[src/rtl/spi_master.sv]
// SPI mode-0 master, MSB first, one byte per cs_n frame with a CLK_DIV-cycle gap.
// Define SPI_MASTER_BURST_EN to allow back-to-back bytes inside one cs_n frame.
module spi_master #(
  parameter int CLK_DIV = 4
) (
  input  logic       clk,
  input  logic       rst,
  input  logic       start,
  input  logic [7:0] tx_data,
  output logic       busy,
  output logic [7:0] rx_data,
  output logic       rx_valid,
  output logic       sclk,
  output logic       cs_n,
  output logic       mosi,
  input  logic       miso
);

  localparam logic [7:0] DIV_LAST = 8'(CLK_DIV - 1);

`ifdef SPI_MASTER_BURST_EN
  localparam bit BURST_EN = 1'b1;
`else
  localparam bit BURST_EN = 1'b0;
`endif

  typedef enum logic [2:0] {
    IDLE,
    SETUP,
    SHIFT_HI,
    SHIFT_LO,
    GAP
  } state_t;

  state_t     state, state_nxt;
  logic [7:0] div_cnt, div_nxt;
  logic [2:0] bit_cnt, bit_nxt;
  logic       last_bit, last_nxt;
  logic [7:0] tx_sh, tx_sh_nxt;
  logic [7:0] rx_sh, rx_sh_nxt;
  logic [7:0] rx_data_nxt;
  logic       rx_valid_nxt;
  logic       busy_nxt;
  logic       sclk_nxt;
  logic       cs_n_nxt;
  logic       mosi_nxt;
  logic       div_end;

  function automatic logic [7:0] shift_in(input logic [7:0] sh, input logic bit_in);
    return {sh[6:0], bit_in};
  endfunction

  assign div_end = (div_cnt == DIV_LAST);

  always_comb begin
    state_nxt    = state;
    div_nxt      = 8'd0;
    bit_nxt      = bit_cnt;
    last_nxt     = last_bit;
    tx_sh_nxt    = tx_sh;
    rx_sh_nxt    = rx_sh;
    rx_data_nxt  = rx_data;
    rx_valid_nxt = 1'b0;
    busy_nxt     = busy;
    sclk_nxt     = sclk;
    cs_n_nxt     = cs_n;
    mosi_nxt     = mosi;

    if ((state != IDLE) && !div_end) begin
      div_nxt = div_cnt + 8'd1;
    end

    unique case (state)
      IDLE: begin
        if (start) begin
          state_nxt = SETUP;
          tx_sh_nxt = tx_data;
          mosi_nxt  = tx_data[7];
          cs_n_nxt  = 1'b0;
          busy_nxt  = 1'b1;
          bit_nxt   = 3'd0;
          last_nxt  = 1'b0;
        end
      end
      SETUP: begin
        if (div_end) begin
          state_nxt = SHIFT_HI;
          sclk_nxt  = 1'b1;
          rx_sh_nxt = shift_in(rx_sh, miso);
          bit_nxt   = bit_cnt + 3'd1;
          last_nxt  = (bit_cnt == 3'd7);
        end
      end
      SHIFT_HI: begin
        if (div_end) begin
          state_nxt = SHIFT_LO;
          sclk_nxt  = 1'b0;
          tx_sh_nxt = {tx_sh[6:0], 1'b0};
          mosi_nxt  = tx_sh[6];
        end
      end
      SHIFT_LO: begin
        if (div_end) begin
          if (last_bit) begin
            // End of the cs_n hold low phase: the received byte is complete.
            rx_data_nxt  = rx_sh;
            rx_valid_nxt = 1'b1;
            bit_nxt      = 3'd0;
            last_nxt     = 1'b0;
            if (BURST_EN && start) begin
              tx_sh_nxt = tx_data;
              mosi_nxt  = tx_data[7];
            end else begin
              state_nxt = GAP;
              cs_n_nxt  = 1'b1;
              mosi_nxt  = 1'b0;
            end
          end else begin
            state_nxt = SHIFT_HI;
            sclk_nxt  = 1'b1;
            rx_sh_nxt = shift_in(rx_sh, miso);
            bit_nxt   = bit_cnt + 3'd1;
            last_nxt  = (bit_cnt == 3'd7);
          end
        end
      end
      GAP: begin
        if (div_end) begin
          state_nxt = IDLE;
          busy_nxt  = 1'b0;
        end
      end
      default: begin
        state_nxt = IDLE;
      end
    endcase
  end

  always_ff @(posedge clk) begin
    if (rst) begin
      state    <= IDLE;
      div_cnt  <= 8'd0;
      bit_cnt  <= 3'd0;
      last_bit <= 1'b0;
      rx_data  <= 8'h00;
      rx_valid <= 1'b0;
      busy     <= 1'b0;
      sclk     <= 1'b0;
      cs_n     <= 1'b1;
      mosi     <= 1'b0;
    end else begin
      state    <= state_nxt;
      div_cnt  <= div_nxt;
      bit_cnt  <= bit_nxt;
      last_bit <= last_nxt;
      rx_data  <= rx_data_nxt;
      rx_valid <= rx_valid_nxt;
      busy     <= busy_nxt;
      sclk     <= sclk_nxt;
      cs_n     <= cs_n_nxt;
      mosi     <= mosi_nxt;
    end
  end

  // Shift registers are pure data; every transfer refills them completely.
  always_ff @(posedge clk) begin
    tx_sh <= tx_sh_nxt;
    rx_sh <= rx_sh_nxt;
  end

endmodule

[config.mk]
export PLATFORM = asap7
export DESIGN_NAME = spi_master
export DESIGN_NICKNAME = d
export VERILOG_FILES = /design/src/rtl/spi_master.sv
export SDC_FILE = /design/constraint.sdc
export NUM_CORES = 1
export LEC_CHECK = 0
export BUFFER_PORTS_ARGS = -buffer_cell BUFx4_ASAP7_75t_R
export CAP_MARGIN = 20
export CELL_PAD_IN_SITES_DETAIL_PLACEMENT = 2
export CELL_PAD_IN_SITES_GLOBAL_PLACEMENT = 2
export CORE_ASPECT_RATIO = 1.5
export CORE_MARGIN = 1.2
export CORE_UTILIZATION = 34
export CORNER = WC
export CTS_CLUSTER_DIAMETER = 20
export CTS_CLUSTER_SIZE = 20
export DETAILED_ROUTE_END_ITERATION = 8
export PLACE_DENSITY_LB_ADDON = 0.12
export SYNTH_ARGS = -nofsm -noshare
export SYNTH_HDL_FRONTEND = slang
export SYNTH_SLANG_ARGS = --single-unit
[constraint.sdc]
# times in ps, capacitances in fF
create_clock -name clk -period 450 [get_ports clk]
set_clock_uncertainty 10 [all_clocks]
set_input_delay 67.5 -clock clk [delete_from_list [all_inputs] [get_ports clk]]
set_output_delay 67.5 -clock clk [all_outputs]
set_load 5 [all_outputs]
==> metrics.md <==
| Metric | Value |
|---|---|
| Yosys reg bits | 43 |
| CP Buf/Inv Count | 1 |
| Final hold violation count | 0 |
| CP Class | register to register |
| Via total after detailed routing | 1829 |
| Post-DP HPWL | 399 um |
| Most common cell after layout, fill and taps aside | DFFHQNx1 |
| Status | complete, no violations |
| Achievable frequency | 2.35 GHz |
| Number of synthesis warnings | 1 |
| Placement Setup Slack | 27.5 ps |
| Clock transition at the registers of the reported paths | approximately 38 ps |
| CP required | 519 ps |
| Leakage | 423 nW |
| H-tree levels | 2 |
| Post-CTS Setup Bufs | 0 |
| Core ar. | 82.5 um^2 |
| Pwr/cell area | 5090 nW/um^2 |
| Sinks on Clock Net | 43 |
| Crit path max-delay family | simple AND/OR/NAND/NOR gates |
| Fin area | about 34 um^2 |
| HP Start | rst |
| Period utilisation layout | 0.946 |
| Drt wl/cell | approximately 1.5 um |
| Gate Count Post-Synth | 225 |
| Slew @ Worst Pin | 176 ps |
| Initial Utilization | 0.352 |
| Vias/cell | 5.59 |
| Antenna Cells | 0 |
| Largest net degree at the start of global routing | 18 |
| Setup Viol. Count Final | 0 |
| Hold_buf cts | 0 |
| CTS tree | done |
| Crit-path max cell delay | between 90 and 100 ps |
| Antenna viol nets, final | 0 |
| Residual DRC | 0 |
| First-pass GRT wire length | 868 um |
| Async SR Flop Fraction | 0 |
| FILL cells | around 520 |
| CP max stage cell | DFFHQNx1 |
| Root buffer cell | BUFx4 |
| Clk buf depth | 2 |
| Worst Setup SP | div_cnt[3] |
| Library cells used by synthesis | 25 |
| RR Startpoint | div_cnt[3] |
| Grt ovf | 0 |
| Unrepaired setup endpoints after global routing | false |
| Commonest non-fill, non-tap cells in the layout | 43 x DFFHQNx1, 29 x BUFx4, 26 x NAND2x1, 22 x INVx1, 19 x AND3x1 |
| Worst setup SP type | register |
| Worst-path cell chain | AND4x2 -> AND3x1 -> AND3x1 -> BUFx3 -> NAND2x1 -> OA211x2 |
| Crit path time final | 426 ps |
| Fin util | 0.406 |
| Post-Place Cell Area | ~33 um^2 |
| Post-CTS resize count | 0 |
| Share of layout cells above drive strength 1 | 0.318 |
| Max_cap viols | 0 |
| Number of buffers created by CTS | 5 |
| Post-Route WL | 504 um |
| Total GRT Usage | 0.0490 |
| WP data arrival | 494 ps |
| Max-slew violations | 0 |
| Die H | 13.7 um |
| Peak supply drop | 0.00140 V |
| Drt first pass iters | 2 |
| Post-route insts no fill | 327 |
| # rows | 41 |
| Initial DRC Count | 27 |
| Main synth FF type | DFFHQNx1 |
| Routability cong. | about 0.5 |
| Port bufs | 24 |
| Io pins | 25 |
| Mapped Nets | 237 |
| Vias in the first global route | 1974 |
| Die area | between 100 and 150 um^2 |
| Setup TNS | 0 ps |
| Crit. End Element | register |
| Latest clock arrival within the worst-skew pair | 82 ps |
| Worst hold slack | 10.3 ps |
| Top cell by count, worst path | AND3x1 |
| Register area share after synthesis | 0.432 |
| Mean post-synth cell area | 0.129 um^2 |
| Worst Hold Class | input pin to register |
| Final Net Count | ~260 |
| Fin worst setup slack | 24.4 ps |
| Relative slew slack | 0.449 |
| Chip width | 9.94 um |
| Maximum fanout along the worst path | 17 |
| Dpl cells | 319 |
| Area delta synth->final | 15.4% |
| Synthesized area | just under 30 um^2 |
| Total power | between 0.15 and 0.2 mW |
## cell type report
| cell class | count | area [um^2] | share of cell area |
|---|---|---|---|
| Tap cell | 82 | 2.39 | 0.0714 |
| Clock buffer | 7 | 0.831 | 0.0248 |
| Multi-Input combinational cell | 138 | 13.5 | 0.403 |
| Sequential cell | 43 | 12.5 | 0.374 |
| Clock inverter | 1 | 0.0729 | 0.00218 |
| Inverter | 22 | 0.962 | 0.0287 |
| Timing Repair Buffer | 34 | 3.19 | 0.0953 |
## kinds of logic (layout without fill, tap and decap cells)
group,Yosys count,count (layout),synth area share
AND/OR/NAND/NOR,86,86,0.272
flip-flops,43,43,0.432
AO/OA/AOI/OAI,50,50,0.183
XOR/XNOR,2,2,0.0110
buffers and inverters,44,64,0.102
## flip-flops by register name (all words and copies together) (netlist names), 3 cells and up
signal   cells
bit_cnt      3
div_cnt      8
rx_data      8
rx_sh        8
state        3
tx_sh        7
## worst paths after layout
check                           cells after the start  slack (ps)         end
worst min register to register                      1          72    rx_sh[7]
worst max-delay path                                6          24  rx_data[4]
worst min-delay path                                2          10    state[2]
worst max register to register                      6          24  rx_data[4]
## worst reg2reg max path, stage delays in order, from the launching register on
cell	delay, ps
DFFHQNx1	97
AND4x2	67
AND3x1	70
AND3x1	50
BUFx3	53
NAND2x1	21
OA211x2	54
## synthesized netlist by cell type (2+ instances only)
cell type,instances,area share
AOI21x1,9,0.036
OAI21x1,4,0.016
BUFx6f,3,0.015
DFFHQNx1,43,0.43
INVx1,22,0.033
NAND2x1,26,0.078
AO21x1,13,0.039
AND3x1,19,0.057
OA211x2,10,0.040
AND4x1,7,0.025
OR2x2,3,0.0090
OA21x2,12,0.042
OR3x1,8,0.024
AND2x2,8,0.024
NOR3x1,2,0.011
NOR2x1,10,0.030
BUFx2,18,0.045
## report_power, final
part / internal (mW) / switching, mW
combinational: 0.00961 / 0.00879
clock: 0.0269 / 0.0291
sequential: 0.0931 / 0.00260
total: 0.130 / 0.0405
## per-layer routing
metal | vias to the layer above | track usage | wire (um)
M1 | 780 | - | -
M2 | 989 | 0.0848 | 189
M3 | 42 | 0.112 | 276
M4 | 18 | 0.0167 | 18
M5 | 0 | 0.0223 | 20
M6 | 0 | 0 | 0
M7 | - | 0 | 0
Power figures use the tool's default switching activity.
